[config.mk]
export PLATFORM = ihp-sg13g2
export DESIGN_NAME = imem_loader
export DESIGN_NICKNAME = d
export VERILOG_FILES = /design/src/rtl/cotm32_pkg.sv /design/src/rtl/imem_loader.sv
export SDC_FILE = /design/constraint.sdc
export NUM_CORES = 1
export LEC_CHECK = 0
export ABC_AREA = 1
export BUFFER_PORTS_ARGS = -buffer_cell sg13g2_buf_1
export CORE_MARGIN = 30
export CORE_UTILIZATION = 33
export DETAILED_ROUTE_END_ITERATION = 10
export PLACE_DENSITY_LB_ADDON = 0.1
export SLEW_MARGIN = 20
export SYNTH_ARGS = -nofsm -noshare
export SYNTH_HDL_FRONTEND = slang
export SYNTH_SLANG_ARGS = --single-unit
[constraint.sdc]
create_clock -name i_clk -period 1.84 [get_ports i_clk]
set_clock_uncertainty 0.05 [all_clocks]
set_input_delay 0.368 -clock i_clk [delete_from_list [all_inputs] [get_ports i_clk]]
set_output_delay 0.368 -clock i_clk [all_outputs]
set_load 0.1 [all_outputs]
[src/rtl/cotm32_pkg.sv]
// cotm32_pkg: core-wide widths shared by the cotm32 blocks, plus the
// instruction-memory loader state type and its checksum helper.
package cotm32_pkg;

  localparam int XLEN       = 32;
  localparam int INST_WIDTH = 32;
  localparam int BYTE_WIDTH = 8;

  // Loader session states
  typedef enum logic [2:0] {
    LDR_IDLE = 3'd0,
    LDR_LEN  = 3'd1,
    LDR_DATA = 3'd2,
    LDR_CSUM = 3'd3,
    LDR_DONE = 3'd4,
    LDR_ERR  = 3'd5
  } ldr_state_e;

  // Running stream checksum: XOR of every payload byte
  function automatic logic [BYTE_WIDTH-1:0] csum_next(
    input logic [BYTE_WIDTH-1:0] acc,
    input logic [BYTE_WIDTH-1:0] b
  );
    return acc ^ b;
  endfunction

endpackage

[src/rtl/imem_loader.sv]
// imem_loader: receives a byte stream (4-byte little-endian word count N,
// 4*N payload bytes, 1 XOR checksum byte) and writes the payload words into
// instruction memory through its synchronous write port. The core is stalled
// while o_busy is high.
// Ports:
//   i_clk, i_rst_n      clock, asynchronous active-low reset
//   i_start             one-cycle request to begin a session (IDLE/DONE/ERR only)
//   i_byte_valid/i_byte stream byte, accepted when o_byte_ready is also high
//   o_byte_ready        high in LEN, DATA, CSUM
//   o_wr_en/addr/data   one-cycle memory write strobe per assembled word
//   o_busy              session in progress
//   o_done/o_err        sticky session result, cleared by i_start
module imem_loader
  import cotm32_pkg::*;
#(
  parameter int              MEM_SIZE  = 1024,
  parameter logic [XLEN-1:0] BASE_ADDR = 32'h0000_0000
) (
  input  logic                  i_clk,
  input  logic                  i_rst_n,
  input  logic                  i_start,
  input  logic                  i_byte_valid,
  input  logic [BYTE_WIDTH-1:0] i_byte,
  output logic                  o_byte_ready,
  output logic                  o_wr_en,
  output logic [XLEN-1:0]       o_wr_addr,
  output logic [INST_WIDTH-1:0] o_wr_data,
  output logic                  o_busy,
  output logic                  o_done,
  output logic                  o_err
);

  // One extra bit so that N == MEM_SIZE is representable
  localparam int CNT_W = $clog2(MEM_SIZE) + 1;

  ldr_state_e            r_state;
  ldr_state_e            w_next_state;
  logic [1:0]            r_byte_idx;
  logic [CNT_W-1:0]      r_word_cnt;
  logic [XLEN-1:0]       r_len;
  logic [BYTE_WIDTH-1:0] r_csum;
  logic [INST_WIDTH-1:0] r_word;
  logic                  r_wr_en;
  logic [XLEN-1:0]       r_wr_addr;
  logic [INST_WIDTH-1:0] r_wr_data;
  logic                  r_done;
  logic                  r_err;

  logic                  w_byte_ready;
  logic                  w_busy;
  logic                  w_accept;
  logic                  w_last_byte;
  logic                  w_last_word;
  logic                  w_len_too_big;
  logic [XLEN-1:0]       w_len_full;
  logic [INST_WIDTH-1:0] w_word_full;
  logic [XLEN-1:0]       w_wr_addr;

  assign w_accept      = i_byte_valid & w_byte_ready;
  assign w_last_byte   = (r_byte_idx == 2'd3);
  assign w_last_word   = ((XLEN'(r_word_cnt) + XLEN'(32'd1)) == r_len);
  assign w_len_too_big = (w_len_full > XLEN'(MEM_SIZE));
  assign w_wr_addr     = BASE_ADDR + XLEN'({r_word_cnt, 2'b00});

  // Merge the incoming byte into its little-endian slot of the length/word
  always_comb begin
    w_len_full  = r_len;
    w_word_full = r_word;
    w_len_full[{r_byte_idx, 3'b000} +: BYTE_WIDTH]  = i_byte;
    w_word_full[{r_byte_idx, 3'b000} +: BYTE_WIDTH] = i_byte;
  end

  // FSM state register
  always_ff @(posedge i_clk or negedge i_rst_n) begin
    if (!i_rst_n) begin
      r_state <= LDR_IDLE;
    end else begin
      r_state <= w_next_state;
    end
  end

  // FSM next-state logic
  always_comb begin
    w_next_state = r_state;
    case (r_state)
      LDR_IDLE, LDR_DONE, LDR_ERR: begin
        if (i_start) w_next_state = LDR_LEN;
        else         w_next_state = r_state;
      end
      LDR_LEN: begin
        if (w_accept && w_last_byte) begin
          if (w_len_too_big)                      w_next_state = LDR_ERR;
          else if (w_len_full == {XLEN{1'b0}})    w_next_state = LDR_CSUM;
          else                                    w_next_state = LDR_DATA;
        end else begin
          w_next_state = LDR_LEN;
        end
      end
      LDR_DATA: begin
        if (w_accept && w_last_byte && w_last_word) w_next_state = LDR_CSUM;
        else                                        w_next_state = LDR_DATA;
      end
      LDR_CSUM: begin
        if (w_accept) begin
          if (i_byte == r_csum) w_next_state = LDR_DONE;
          else                  w_next_state = LDR_ERR;
        end else begin
          w_next_state = LDR_CSUM;
        end
      end
      default: w_next_state = LDR_IDLE;
    endcase
  end

  // FSM outputs: handshake and stall are pure functions of the state
  always_comb begin
    w_byte_ready = 1'b0;
    w_busy       = 1'b0;
    case (r_state)
      LDR_LEN, LDR_DATA, LDR_CSUM: begin
        w_byte_ready = 1'b1;
        w_busy       = 1'b1;
      end
      default: begin
        w_byte_ready = 1'b0;
        w_busy       = 1'b0;
      end
    endcase
  end

  // Datapath: length/word assembly, checksum, write strobe and sticky flags
  always_ff @(posedge i_clk or negedge i_rst_n) begin
    if (!i_rst_n) begin
      r_byte_idx <= 2'd0;
      r_word_cnt <= {CNT_W{1'b0}};
      r_len      <= {XLEN{1'b0}};
      r_csum     <= {BYTE_WIDTH{1'b0}};
      r_word     <= {INST_WIDTH{1'b0}};
      r_wr_en    <= 1'b0;
      r_wr_addr  <= BASE_ADDR;
      r_wr_data  <= {INST_WIDTH{1'b0}};
      r_done     <= 1'b0;
      r_err      <= 1'b0;
    end else begin
      r_wr_en <= 1'b0;
      case (r_state)
        LDR_IDLE, LDR_DONE, LDR_ERR: begin
          if (i_start) begin
            r_byte_idx <= 2'd0;
            r_word_cnt <= {CNT_W{1'b0}};
            r_len      <= {XLEN{1'b0}};
            r_csum     <= {BYTE_WIDTH{1'b0}};
            r_word     <= {INST_WIDTH{1'b0}};
            r_done     <= 1'b0;
            r_err      <= 1'b0;
          end
        end
        LDR_LEN: begin
          if (w_accept) begin
            r_len      <= w_len_full;
            r_byte_idx <= r_byte_idx + 2'd1;
            if (w_last_byte && w_len_too_big) r_err <= 1'b1;
          end
        end
        LDR_DATA: begin
          if (w_accept) begin
            r_word     <= w_word_full;
            r_csum     <= csum_next(r_csum, i_byte);
            r_byte_idx <= r_byte_idx + 2'd1;
            if (w_last_byte) begin
              // Strobe is registered, so it appears the cycle after the 4th byte
              r_wr_en    <= 1'b1;
              r_wr_addr  <= w_wr_addr;
              r_wr_data  <= w_word_full;
              r_word_cnt <= r_word_cnt + {{(CNT_W-1){1'b0}}, 1'b1};
            end
          end
        end
        LDR_CSUM: begin
          if (w_accept) begin
            if (i_byte == r_csum) r_done <= 1'b1;
            else                  r_err  <= 1'b1;
          end
        end
        default: begin
          r_wr_en <= 1'b0;
        end
      endcase
    end
  end

  assign o_byte_ready = w_byte_ready;
  assign o_busy       = w_busy;
  assign o_wr_en      = r_wr_en;
  assign o_wr_addr    = r_wr_addr;
  assign o_wr_data    = r_wr_data;
  assign o_done       = r_done;
  assign o_err        = r_err;

endmodule
== Yosys cells after proc, flatten, opt, wreduce, memory -nomap -nowiden ==
Cells that the tools add are included.

* $add $sub $neg: 4
* $mul: 0
* Divide/modulo/power cells: 0
* Magnitude comparators: 1
* Equality and inequality tests: 17
* Shifts and indexed selects: 2
* Muxes and demuxes: 38
* Bitwise gates (word level): 2
* Reduce and logical (&&, ||, !) cells: 20

{| class="wikitable"
|+ Operators by type and width
! operator !! count
|-
| one-hot mux 32 bit (2 select lines) || 2
|-
| two-way mux 32 bit || 3
|-
| bitwise mux 32 bit || 2
|-
| two-way mux 11 bit || 3
|-
| == test 12 x 32 -> 1 bit || 1
|-
| > comparator 32 x 11 -> 1 bit, second input constant || 1
|-
| zero test 32 bit || 1
|-
| variable shift 8 x 7 -> 32 bit, first input constant || 1
|-
| indexed part select 8 x 7 -> 32 bit || 1
|-
| one-hot mux 11 bit (2 select lines) || 1
|-
| two-way mux 8 bit || 2
|-
| != test 2 bit, second input constant || 8
|-
| one-hot mux 8 bit (2 select lines) || 1
|-
| two-way mux 1 bit || 14
|-
| adder 11 x 1 -> 12 bit, second input constant || 1
|-
| two-way mux 3 bit || 4
|-
| one-hot mux 3 bit (4 select lines) || 1
|-
| AND reduction 3 bit || 4
|-
| adder 11 x 1 -> 11 bit, second input constant || 1
|-
| == test 8 bit || 1
|-
| AND reduction 4 bit || 2
|-
| nonzero test 2 bit || 4
|-
| bitwise XOR 8 bit || 1
|-
| negation 5 -> 7 bit || 1
|-
| other kinds (17) || 23
|}

* Register bits after elaboration: 134
* Latch bits: 0
* Bits in writable memories: 0
* ROM bits: 0
* Input port bits: 12
* Output and inout bits: 69
* Logic and storage cells: 95
* Memories: 0

== Depth between registers and ports, before layout ==
Gate-level depths: netlist (run 1).

* Word-level depth: 8
* Depth in mapped cells: 17
* Gate-level depth less buffers: 14

== Worst setup path before layout (run 1) ==
No wires, ideal clock.

* Kind: reg-to-output
* From: reg r_state[1]
* To: out o_byte_ready
* Data arrival time: 1419 ps
* Required time: 1422 ps
* Path slack: 3 ps
* Stages on the path, launching flop included: 5
* Path buffers: 2
* Path through: dfrbpq_1 > buf_2 > inv_1 > a21oi_1 > buf_1

* Word-level cells in the longest chain between the ends: 3
* Elaborated cells between the ends (all ways): 5
* Classes of those cells: 3 x eq/ne; 1 x mux; 1 x reduce/logical

{| class="wikitable"
|+ RTL lines
! what !! RTL line !! text
|-
| start: declaration || imem_loader.sv:36 || <nowiki>ldr_state_e r_state;</nowiki>
|-
| start signal: assignment || imem_loader.sv:78 || <nowiki>r_state <= w_next_state;</nowiki>
|-
| == test 3 x 2 -> 1 bit / == test 3 x 1 -> 1 bit (equally long branches) || - ||
|-
| OR reduction 3 bit * || - ||
|-
| two-way mux 1 bit * || - ||
|-
| end: declaration || imem_loader.sv:24 || <nowiki>output logic o_byte_ready,</nowiki>
|}

Mark *: on every way between the ends. The rest lies on a longest branch, timed or not.

== Worst setup path after layout (run 1) ==
* From: reg r_byte_idx[1]
* To: reg r_state[0]

* Word-level cells in the longest chain between the ends: 8
* Elaborated cells between the ends (all ways): 14
* Classes of those cells: 1 x add/sub; 1 x order compare; 1 x eq/ne; 2 x shift; 6 x mux; 3 x reduce/logical

{| class="wikitable"
|+ RTL lines
! what !! RTL line !! text
|-
| start: declaration || imem_loader.sv:38 || <nowiki>logic [1:0] r_byte_idx;</nowiki>
|-
| start signal: assignment || imem_loader.sv:161 || <nowiki>r_byte_idx <= r_byte_idx + 2'd1;</nowiki>
|-
| start signal: assignment || imem_loader.sv:169 || <nowiki>r_byte_idx <= r_byte_idx + 2'd1;</nowiki>
|-
| parallel branches: the longest is 7 deep, another holds > comparator 32 x 11 -> 1 bit || - ||
|-
| one-hot mux 3 bit (4 select lines) * || imem_loader.sv:85 || <nowiki>case (r_state)</nowiki>
|}

Every way passes the cells marked *.
A chain may end at the register's enable or synchronous reset.

==> metrics.json, run 1 <==
{
  "critical_path": {
    "worst-path-max-fanout": 8,
    "worstSetupEndpointType": "flip-flop",
    "timing.critical_path.arrival_ns": 1.87,
    "path_class": "flip-flop to flip-flop",
    "worstPathRequired_ns": 2.04,
    "start_kind": "flip-flop"
  },
  "floorplan": {
    "tapcell.inserted": 0,
    "starting_density_pct": 33.3,
    "die-area_mm2": 0.0645,
    "row_count": 51,
    "ios": 81,
    "core_mm2": 0.0373,
    "die_x_um": 254,
    "chipHeight_um": 254
  },
  "routing": {
    "first_pass_iters": 4,
    "number_of_vias_in_the_routed_layout": 5690,
    "drc": 0,
    "wl_per_cell_um": 28.1,
    "dr.first_iter.drc_count": 237,
    "ant_nets": 0,
    "detail_route.wirelength_um": 27000,
    "via_per_inst": 5.93
  },
  "synthesis": {
    "syn-mean-instance-area_um2": 15.7,
    "synth_warnings": 1,
    "yosys_reg_bits": 134,
    "synth.cell_area_mm2": 0.0124,
    "proportion_of_synthesized_chip_area_in_sequential_cells_pct": 52.9,
    "synth.distinct_cells": 27,
    "gate_count_post_synth": 790,
    "yosys_most_used_dff": "dfrbpq_1"
  },
  "flow_run": {
    "timing.max_cap.violations": 0
  },
  "grt": {
    "grt_antenna_before_repair": 0,
    "aggregate_global_routing_overflow": 0,
    "grt_start_max_net_pins": 17,
    "global_route_wire_length_before_repair_um": 42400,
    "grtUsageTotal_pct": 5.68,
    "via_count_of_the_first_global_routing_pass": 6098
  },
  "place": {
    "gpl.final_weighted_congestion": 0.497,
    "number_of_i_o_port_buffers": 59,
    "dp_hpwl_um": 21500,
    "detailedPlace.worstSlack_ns": 0.0617
  },
  "power": {
    "internal_power_uw": 7880,
    "powerDensity_mw_per_mm2": 706,
    "power.leakage_uw": 1.47,
    "comb_power_share_pct": 20.1,
    "power_frac_seq_pct": 45.1,
    "sw_frac_of_total_pct": 25.0,
    "max-vdd-ir-drop_mv": 8.67,
    "total_switching_power_uw": 2630,
    "p_clk_share_pct": 34.7
  },
  "sta": {
    "hold_violations": 0,
    "finalSetupTns_ns": 0,
    "setup_slack_ns": 0.170,
    "setup_repair_after_global_routing_missed_its_margin": "false",
    "final-setup-viol-count": 0,
    "max_slew_margin_pct": 82.4,
    "minimum_clock_period_ns": 1.67,
    "worstMarginPinSlew_ns": 0.443,
    "f_max_mhz": 599,
    "timing.final.crit_share_pct": 90.8,
    "drv_fanout": 1,
    "final_max_slew_violation_count": 0
  },
  "clock_tree": {
    "tritoncts.num_buffers": 49,
    "total_number_of_h_tree_levels": 5,
    "clk_root_buffer_cell": "buf_8",
    "clock_latency_ns": 0.37,
    "cts_tree": "done",
    "clock_sinks": 134,
    "post-cts-setup-buffer-count": 0,
    "ctsLongestPathBuffers": 3,
    "clk_transition_reported_paths_ns": 0.02
  },
  "cells_and_area": {
    "post_route_cells_drive_above_1_share_pct": 9.90,
    "antenna_cells": 0,
    "commonest_cells_after_routing_fill_and_taps_aside": "136 x buf_1, 134 x dfrbpq_1, 107 x inv_1",
    "synthToLayoutAreaGrowth_pct": 19.9,
    "final_common_cell": "buf_1",
    "final_net_count": 968
  },
  "min_path": {
    "hold_path.class": "input pin to flip-flop"
  },
  "status": {
    "violations": "fanout limit",
    "outcome": "finished with violations"
  }
}
## routing by layer
metal / GRT usage, % / routed length, um / up-vias
Metal5: 0 / 3 / -
Metal1: - / - / 3003
Metal4: 0.0997 / 578 / 2
Metal3: 9.04 / 11700 / 79
Metal2: 14.1 / 14700 / 2606
## worst max-delay path, stage by stage (launching register included)
cell and delay [ns]:
dfrbpq_1 0.23, nand2_1 0.10, buf_8 0.10, buf_1 0.15, nor2_1 0.10, a21oi_1 0.11, nand4_1 0.16, nor2_1 0.12
nand3_1 0.11, nor2b_2 0.11, nand3_1 0.09, nand2_1 0.06, a21oi_2 0.06
## flip-flops by register name (all words and copies together) (netlist names)
register,flops
o_wr_data,32
o_wr_en,1
r_word,32
o_wr_addr,11
r_len,32
r_word_cnt,11
r_byte_idx,2
o_done,1
r_csum,8
r_state,3
o_err,1
## kinds of logic (layout without fill, tap and decap cells)
family	Yosys count	count (layout)	share of synthesized area (%)
buf+inv	170	320	9.03
compound gates	179	179	14.0
xor+xnor	15	15	1.75
simple gates	263	263	18.2
flops	134	134	52.9
other cells	1	21	0.0584
mux	28	28	4.09
## stage by stage
stage	std cells	hold WS [ns]	area, um2	utilization [%]	total power (uW)
4_1_cts	960	0.147	14900	39.9	10600
2_1_floorplan	810	0.218	12600	-	6210
3_3_place_gp	905	0.228	13300	35.7	6870
5_1_grt	960	0.150	14900	39.9	11000
6_report	960	0.180	14900	39.9	10500
3_5_place_dp	905	0.229	13300	35.7	6870
## synthesized netlist by cell type, types with 3 or more instances
cell type	n	area, um2
nand3_1	55	499
nand2_1	74	537
a21o_1	30	381
nand3b_1	24	305
nor2_1	71	515
xnor2_1	9	131
inv_2	3	21.8
nand2_2	9	98.0
buf_2	22	200
buf_1	41	298
nor2b_1	4	36.3
inv_1	101	550
o21ai_1	100	907
mux2_1	28	508
dfrbpq_1	134	6560
xor2_1	6	87.1
nand4_1	7	76.2
nor3_1	14	127
a21oi_1	47	426
## power groups by stage
stage	registers, uW	logic [uW]	clock network [uW]
6_report	4740	2120	3650
5_1_grt	4780	2390	3850
4_1_cts	4740	2110	3700
3_5_place_dp	4770	2100	0
3_3_place_gp	4770	2100	0
2_1_floorplan	4740	1470	0
## layout make-up
class	count	area [um2]
clock inverters	6	32.7
fillers	2373	22400
multi-input cells	485	4740
inverters	104	572
clock buffers	49	1500
tie cells	21	152
flip-flops and latches	134	6560
repair buffers	161	1320
## final timing paths
kind / from / end / slack, ns / depth (start not counted)
worst max-delay path: r_byte_idx[1] / r_state[0] / 0.17 / 12
worst min-delay path: i_start / r_state[0] / 0.18 / 3
worst max register to register: r_byte_idx[1] / r_state[0] / 0.17 / 12
worst min register to register: o_wr_data[0] / o_wr_data[0] / 0.23 / 2
max in group asynchronous: i_rst_n / o_wr_data[4] / 0.98 / 3
min in group asynchronous: i_rst_n / o_wr_data[15] / 0.30 / 1
## timing repair
action                                  CTS  global route
endpoints found under the setup margin    0            18
hold buffers                              0             0
gates resized for setup                   0             9
No activity file was read; power rests on OpenSTA's default activity.
==> run 2, diff against run 1 <==
- CTS_CLUSTER_DIAMETER: default -> 200
- clock period: 1.84 -> 1.49 ns (I/O delays scaled with it)
==> run 2 against run 1 <==
Compared with the run above:
- the run ends with fanout limit, setup timing unresolved
- cell area grew 8.8%
- sequential cell count unchanged
- first-iteration DRC count is 20% higher
- sequential power is 24% higher
- critical path type unchanged
- critical endpoint unchanged
- highest routed layer unchanged
==> metrics.json, run 2 (synthesized netlist as in run 1, its figures left out) <==
{
  "sta": {
    "worstMarginPinSlew": {"value": 0.435, "unit": "ns", "change": "-0.00763 ns"},
    "minimum_clock_period": {"value": 1.52, "unit": "ns", "change": "-0.149 ns"},
    "setup_repair_after_global_routing_missed_its_margin": "true",
    "drv_fanout": {"value": 1, "change": "unchanged"},
    "timing.final.crit_share": {"value": 102, "unit": "%", "change": "+11 points"},
    "f_max": {"value": 657, "unit": "MHz", "change": "+9.8%"},
    "final_max_slew_violation_count": {"value": 0, "change": "unchanged"},
    "final-setup-viol-count": {"value": 1, "change": "+1"},
    "setup_slack": {"value": -0.0310, "unit": "ns", "change": "-0.201 ns"},
    "finalSetupTns": {"value": -0.0310, "unit": "ns", "change": "-0.0310 ns"},
    "max_slew_margin": {"value": 82.7, "unit": "%", "change": "+0.30 points"},
    "hold_violations": {"value": 0, "change": "unchanged"}
  },
  "critical_path": {
    "worstPathBufferInverterCount": {"value": 2, "change": "unchanged"},
    "start_kind": "flip-flop",
    "worstSetupEndpointType": "flip-flop",
    "critical_path.most_common_cell": "nand2_2",
    "worst-path-max-fanout": {"value": 3, "change": "-5"},
    "path_cells": "nand2_2 -> nor3_2 -> nand4_1 -> buf_2 -> nor3_2 -> nand3_1 -> buf_1 -> nand2_1 -> nand2_1 -> nand2_2 -> nor2_2 -> nand2_2 -> a21oi_2",
    "crit_family": "simple AND/OR/NAND/NOR gates",
    "cpMaxStageDelayCell": "nand4_1",
    "timing.critical_path.arrival": {"value": 1.72, "unit": "ns", "change": "-0.15 ns"},
    "worstPathRequired": {"value": 1.69, "unit": "ns", "change": "-0.35 ns"},
    "path_class": "flip-flop to flip-flop",
    "crit_path_max_incr_delay": {"value": 0.20, "unit": "ns", "change": "-0.03 ns"}
  },
  "routing": {
    "ant_nets": {"value": 0, "change": "unchanged"},
    "wl_metal3": {"value": 12200, "unit": "um", "change": "+3.8%"},
    "number_of_vias_in_the_routed_layout": {"value": 6086, "change": "+7.0%"},
    "first_pass_iters": {"value": 7, "change": "+3"},
    "wl_per_cell": {"value": 26.5, "unit": "um", "change": "-5.6%"},
    "dr.first_iter.drc_count": {"value": 284, "change": "+20%"},
    "detail_route.wirelength": {"value": 28600, "unit": "um", "change": "+6.0%"},
    "via_per_inst": {"value": 5.65, "change": "-4.7%"},
    "wirelength_metal2": {"value": 16000, "unit": "um", "change": "+9.2%"},
    "wl_metal4": {"value": 392, "unit": "um", "change": "-32%"},
    "drc": {"value": 0, "change": "unchanged"}
  },
  "cells_and_area": {
    "synthToLayoutAreaGrowth_pct": 30.4,
    "final_common_cell": "buf_1",
    "post_route_cells_drive_above_1_share": {"value": 15.7, "unit": "%", "change": "+5.8 points"},
    "final_net_count": {"value": 1086, "change": "+12%"},
    "final.fill_count": {"value": 2313, "change": "-2.5%"},
    "commonest_cells_after_routing_fill_and_taps_aside": "222 x buf_1, 131 x dfrbpq_1, 106 x inv_1",
    "antenna_cells": {"value": 0, "change": "unchanged"}
  },
  "grt": {
    "grt_start_max_net_pins": {"value": 17, "change": "unchanged"},
    "via_count_of_the_first_global_routing_pass": {"value": 6398, "change": "+4.9%"},
    "aggregate_global_routing_overflow": {"value": 0, "change": "unchanged"},
    "global_route_wire_length_before_repair": {"value": 44200, "unit": "um", "change": "+4.4%"},
    "grtUsageTotal": {"value": 5.90, "unit": "%", "change": "+0.22 points"},
    "grt_antenna_before_repair": {"value": 0, "change": "unchanged"}
  },
  "floorplan": {
    "starting_density": {"value": 33.3, "unit": "%", "change": "unchanged"},
    "tapcell.inserted": {"value": 0, "change": "unchanged"},
    "die-area": {"value": 0.0645, "unit": "mm2", "change": "unchanged"},
    "ios": {"value": 81, "change": "unchanged"},
    "chipHeight": {"value": 254, "unit": "um", "change": "unchanged"},
    "die_x": {"value": 254, "unit": "um", "change": "unchanged"},
    "core": {"value": 0.0373, "unit": "mm2", "change": "unchanged"},
    "row_count": {"value": 51, "change": "unchanged"}
  },
  "power": {
    "total_power": {"value": 13800, "unit": "uW", "change": "+31%"},
    "power.leakage": {"value": 1.41, "unit": "uW", "change": "-4.3%"},
    "powerDensity": {"value": 852, "unit": "mW/mm2", "change": "+21%"},
    "max-vdd-ir-drop": {"value": 13.4, "unit": "mV", "change": "+55%"}
  },
  "clock_tree": {
    "clock_sinks": {"value": 134, "change": "unchanged"},
    "clk_root_buffer_cell": "buf_8",
    "clock_latency": {"value": 0.37, "unit": "ns", "change": "about the same"},
    "ctsLongestPathBuffers": {"value": 3, "change": "unchanged"},
    "clk_transition_reported_paths": {"value": 0.03, "unit": "ns", "change": "about the same"},
    "cts_hold_buf": {"value": 0, "change": "unchanged"},
    "total_number_of_h_tree_levels": {"value": 5, "change": "unchanged"},
    "tritoncts.num_buffers": {"value": 49, "change": "unchanged"},
    "cts_tree": "done"
  },
  "status": {
    "outcome": "finished with violations",
    "violations": "fanout limit, setup timing"
  },
  "place": {
    "number_of_i_o_port_buffers": {"value": 59, "change": "unchanged"},
    "dp_hpwl": {"value": 22500, "unit": "um", "change": "+4.8%"},
    "gpl.final_weighted_congestion": {"value": 0.495, "change": "-0.22%"}
  },
  "min_path": {
    "hold_path.class": "input pin to flip-flop"
  },
  "flow_run": {
    "timing.max_cap.violations": {"value": 0, "change": "unchanged"}
  }
}
-- run 2: through the flow --
stage / utilization (%) / instance area (um2) / cells / setup WS, ns / hold WS [ns]
final: 43.4 / 16200 / 1078 / -0.0310 / 0.138
after global routing: 43.4 / 16200 / 1078 / -0.104 / 0.121
after CTS: 42.7 / 15900 / 1064 / -0.0142 / 0.109
after detailed placement: 38.0 / 14200 / 1003 / -0.262 / 0.231
after global placement: 38.0 / 14200 / 1003 / -0.258 / 0.227
after floorplan: - / 12600 / 810 / 0.0571 / 0.218
-- run 2: repair_timing --
action,4_1_cts,5_1_grt
endpoints found under the setup margin,39,99
gates cloned,0,0
pin swaps,9,19
setup buffers,6,14
resized for setup,36,38
-- run 2: worst min-delay path, cell delays in order --
cell,delay [ns]
buf_1,0.09
nor3_1,0.07
a21oi_2,0.03
-- run 2: cell type report --
type	instances	area [um2]	area share (%)
multi-input combinational	485	4920	30.4
timing repair buffer	279	2440	15.1
clock buffer	49	1500	9.29
inverter	104	573	3.54
sequential	134	6570	40.6
clock inverter	6	32.7	0.202
tie	21	152	0.941
-- run 2: final timing paths --
check	start	to	slack, ns	depth (start not counted)
worst min register to register	o_wr_addr[2]	o_wr_addr[2]	0.24	2
worst min-delay path	i_start	r_state[0]	0.14	3
min in group asynchronous	i_rst_n	r_csum[0]	0.39	2
worst max-delay path	r_word_cnt[0]	r_state[0]	-0.03	13
worst max register to register	r_word_cnt[0]	r_state[0]	-0.03	13
max in group asynchronous	i_rst_n	o_wr_data[13]	0.66	3
-- run 2: routing by layer --
| metal | global-route usage [%] | vias up | part of all wire (%) |
|---|---|---|---|
| Metal4 | 0 | 2 | 1.4 |
| Metal5 | 0 | - | 0.0035 |
| Metal3 | 9.32 | 89 | 43 |
| Metal1 | - | 3244 | - |
| Metal2 | 14.8 | 2751 | 56 |
-- run 2: power by group --
| group | switching (uW) | internal, uW |
|---|---|---|
| logic | 1940 | 1460 |
| registers | 253 | 5630 |
| clock network | 1310 | 3190 |
| total | 3500 | 10300 |
==> run 3, diff against run 2 <==
- CORE_ASPECT_RATIO: default -> 1.1
==> run 3 against run 2 <==
Compared with the run above:
- the run still ends with fanout limit, setup timing unresolved
- final cell count shrank 0.28%
- sequential cell count is the same
- combinational power grew 1%
- worst setup slack gained 0.0069 ns
- fmax grew 0.46%
- sequential share of layout area shrank 0.16 points
- critical path depth shrank 1
- cell area grew 0.40%
- via count grew 1.5%
- die area is essentially flat
- critical path type unchanged
- largest cell class unchanged
==> metrics.json, run 3 (synthesized netlist as in run 1, its figures left out) <==
{
  "critical_path": {
    "worstReg2RegEnd": "o_err",
    "crit_path_max_incr_delay": {"value": 0.20, "unit": "ns", "change": "about the same"},
    "worst-path-max-fanout": {"value": 8, "change": "+5"},
    "crit-reg2reg-launch": "r_byte_idx[0]",
    "timing.critical_path.arrival": {"value": 1.72, "unit": "ns", "change": "about the same"},
    "cp_num_cells": {"value": 12, "change": "-1"},
    "worstSetupEndpointType": "flip-flop",
    "path_cells": "buf_8 -> nand2_2 -> buf_8 -> buf_16 -> a21oi_2 -> nand4_1 -> nor2_1 -> nand3_1 -> nor2b_2 -> o21ai_1 -> nand2_1 -> a21oi_2",
    "worstPathRequired": {"value": 1.69, "unit": "ns", "change": "about the same"},
    "start_kind": "flip-flop",
    "reg2reg_depth": {"value": 12, "change": "-1"},
    "worstPathBufferInverterCount": {"value": 3, "change": "+1"},
    "cpMaxStageDelayCell": "dfrbpq_2",
    "path_class": "flip-flop to flip-flop",
    "worst-r2r-setup-slack": {"value": -0.02, "unit": "ns", "change": "about the same"},
    "crit_family": "simple AND/OR/NAND/NOR gates"
  },
  "min_path": {
    "hold_path_end": "r_state[0]",
    "hold_path.class": "input pin to flip-flop",
    "hold-path-cell-count": {"value": 3, "change": "unchanged"},
    "hp-start": "i_start"
  },
  "power": {
    "power.leakage": {"value": 1.38, "unit": "uW", "change": "-2.1%"},
    "max-vdd-ir-drop": {"value": 13.8, "unit": "mV", "change": "+2.4%"},
    "total_power": {"value": 13900, "unit": "uW", "change": "+0.52%"},
    "powerDensity": {"value": 853, "unit": "mW/mm2", "change": "+0.12%"}
  },
  "cells_and_area": {
    "final_net_count": {"value": 1083, "change": "-0.28%"},
    "finish.instance_area": {"value": 0.0163, "unit": "mm2", "change": "+0.40%"},
    "synthToLayoutAreaGrowth_pct": 30.9,
    "final_common_cell": "buf_1",
    "commonest_cells_after_routing_fill_and_taps_aside": "210 x buf_1, 131 x dfrbpq_1, 105 x inv_1",
    "finalCoreUtilization": {"value": 44.0, "unit": "%", "change": "+0.61 points"},
    "antenna_cells": {"value": 0, "change": "unchanged"},
    "finalNonFillerCells": {"value": 1075, "change": "-0.28%"},
    "post_route_cells_drive_above_1_share": {"value": 16.9, "unit": "%", "change": "+1.3 points"}
  },
  "routing": {
    "wl_per_cell": {"value": 27.0, "unit": "um", "change": "+1.7%"},
    "via_per_inst": {"value": 5.75, "change": "+1.8%"},
    "wirelength_metal2": {"value": 16400, "unit": "um", "change": "+2.5%"},
    "wl_metal3": {"value": 12100, "unit": "um", "change": "-0.29%"},
    "dr.first_iter.drc_count": {"value": 253, "change": "-11%"},
    "ant_nets": {"value": 0, "change": "unchanged"},
    "number_of_vias_in_the_routed_layout": {"value": 6178, "change": "+1.5%"},
    "wl_metal4": {"value": 429, "unit": "um", "change": "+9.4%"},
    "detail_route.wirelength": {"value": 29000, "unit": "um", "change": "+1.4%"},
    "drc": {"value": 0, "change": "unchanged"},
    "first_pass_iters": {"value": 4, "change": "-3"}
  },
  "status": {
    "violations": "fanout limit, setup timing",
    "outcome": "finished with violations"
  },
  "clock_tree": {
    "total_number_of_h_tree_levels": {"value": 5, "change": "unchanged"},
    "ctsLongestPathBuffers": {"value": 3, "change": "unchanged"},
    "clock_latency": {"value": 0.37, "unit": "ns", "change": "about the same"},
    "clock_sinks": {"value": 134, "change": "unchanged"},
    "cts_hold_buf": {"value": 0, "change": "unchanged"},
    "clk_transition_reported_paths": {"value": 0.03, "unit": "ns", "change": "about the same"},
    "clk_root_buffer_cell": "buf_8",
    "cts_tree": "done",
    "tritoncts.num_buffers": {"value": 49, "change": "unchanged"}
  },
  "sta": {
    "timing.final.crit_share": {"value": 102, "unit": "%", "change": "-0.46 points"},
    "final_max_slew_violation_count": {"value": 0, "change": "unchanged"},
    "max_slew_margin": {"value": 82.6, "unit": "%", "change": "about the same"},
    "setup_repair_after_global_routing_missed_its_margin": "true",
    "final-setup-viol-count": {"value": 2, "change": "+1"},
    "worstMarginPinSlew": {"value": 0.436, "unit": "ns", "change": "+0.00125 ns"},
    "drv_fanout": {"value": 1, "change": "unchanged"},
    "setup_slack": {"value": -0.0241, "unit": "ns", "change": "+0.00693 ns"},
    "minimum_clock_period": {"value": 1.51, "unit": "ns", "change": "-0.00693 ns"},
    "f_max": {"value": 660, "unit": "MHz", "change": "+0.46%"},
    "hold_violations": {"value": 0, "change": "unchanged"}
  },
  "floorplan": {
    "row_count": {"value": 53, "change": "+3.9%"},
    "core": {"value": 0.0369, "unit": "mm2", "change": "-0.98%"},
    "ios": {"value": 81, "change": "unchanged"},
    "die-area": {"value": 0.0645, "unit": "mm2", "change": "about the same"},
    "starting_density": {"value": 33.6, "unit": "%", "change": "+0.33 points"},
    "tapcell.inserted": {"value": 0, "change": "unchanged"},
    "chipHeight": {"value": 263, "unit": "um", "change": "+3.7%"},
    "die_x": {"value": 245, "unit": "um", "change": "-3.6%"}
  },
  "flow_run": {
    "timing.max_cap.violations": {"value": 0, "change": "unchanged"}
  },
  "grt": {
    "global_route_wire_length_before_repair": {"value": 45000, "unit": "um", "change": "+1.7%"},
    "grtUsageTotal": {"value": 6.02, "unit": "%", "change": "+0.12 points"},
    "grt_start_max_net_pins": {"value": 17, "change": "unchanged"},
    "aggregate_global_routing_overflow": {"value": 0, "change": "unchanged"},
    "via_count_of_the_first_global_routing_pass": {"value": 6586, "change": "+2.9%"},
    "grt_antenna_before_repair": {"value": 0, "change": "unchanged"}
  },
  "place": {
    "detailedPlace.worstSlack": {"value": -0.213, "unit": "ns", "change": "+0.0486 ns"},
    "placed_cells": {"value": 1001, "change": "-0.20%"},
    "placement.cell_area": {"value": 0.0142, "unit": "mm2", "change": "+0.44%"},
    "number_of_i_o_port_buffers": {"value": 59, "change": "unchanged"},
    "gpl.final_weighted_congestion": {"value": 0.509, "change": "+2.7%"},
    "dp_hpwl": {"value": 22700, "unit": "um", "change": "+0.88%"}
  }
}
run 3: cell types whose count changed in the layout (fill, tap and decap cells not counted), sizes merged:
cell / previous run / this run
buf: 328 / 325
run 3: worst min-delay path, stage by stage:
cell and delay [ns]:
buf_1 0.08, nor3_1 0.06, a21oi_2 0.03
run 3: final cells by class:
| class | instances | area (um2) |
|---|---|---|
| multi-input cells | 485 | 4930 |
| fillers | 2311 | 20700 |
| flip-flops and latches | 134 | 6570 |
| tie cells | 21 | 152 |
| inverters | 104 | 579 |
| clock inverters | 6 | 32.7 |
| repair buffers | 276 | 2490 |
| clock buffers | 49 | 1500 |
run 3: per-layer routing:
metal	global-route usage (%)	part of all wire, %	up-vias
Metal1	-	-	3236
Metal2	15.7	57	2843
Metal3	9.08	42	99
Metal4	0	1.5	0
Metal5	0	0	-
run 3: report_power, final:
group	total (uW)	switching (uW)	internal, uW
registers	5890	257	5630
logic	3440	1970	1470
clock network	4520	1330	3190
run 3: worst max path at each step:
stage,startpoint,end,slack [ns]
after global routing,r_state[1],r_state[0],-0.12
after detailed placement,i_byte[2],o_err,-0.21
after floorplan,r_state[1],o_byte_ready,0.06
final,r_byte_idx[0],o_err,-0.02
after CTS,r_byte_idx[0],o_err,-0.03
after global placement,i_byte[2],o_err,-0.20
run 3: repair_timing:
action | 4_1_cts | 5_1_grt
endpoints found under the setup margin | 31 | 107
gates resized for setup | 32 | 48
setup buffers | 15 | 6
pin swaps | 11 | 20
run 3: per-stage QoR:
stage / hold slack, ns / TNS [ns]
CTS: 0.0956 / -0.0447
floorplan: 0.218 / 0
global placement: 0.228 / -0.894
global route: 0.113 / -1.18
finish: 0.114 / -0.0265
detailed placement: 0.230 / -2.99
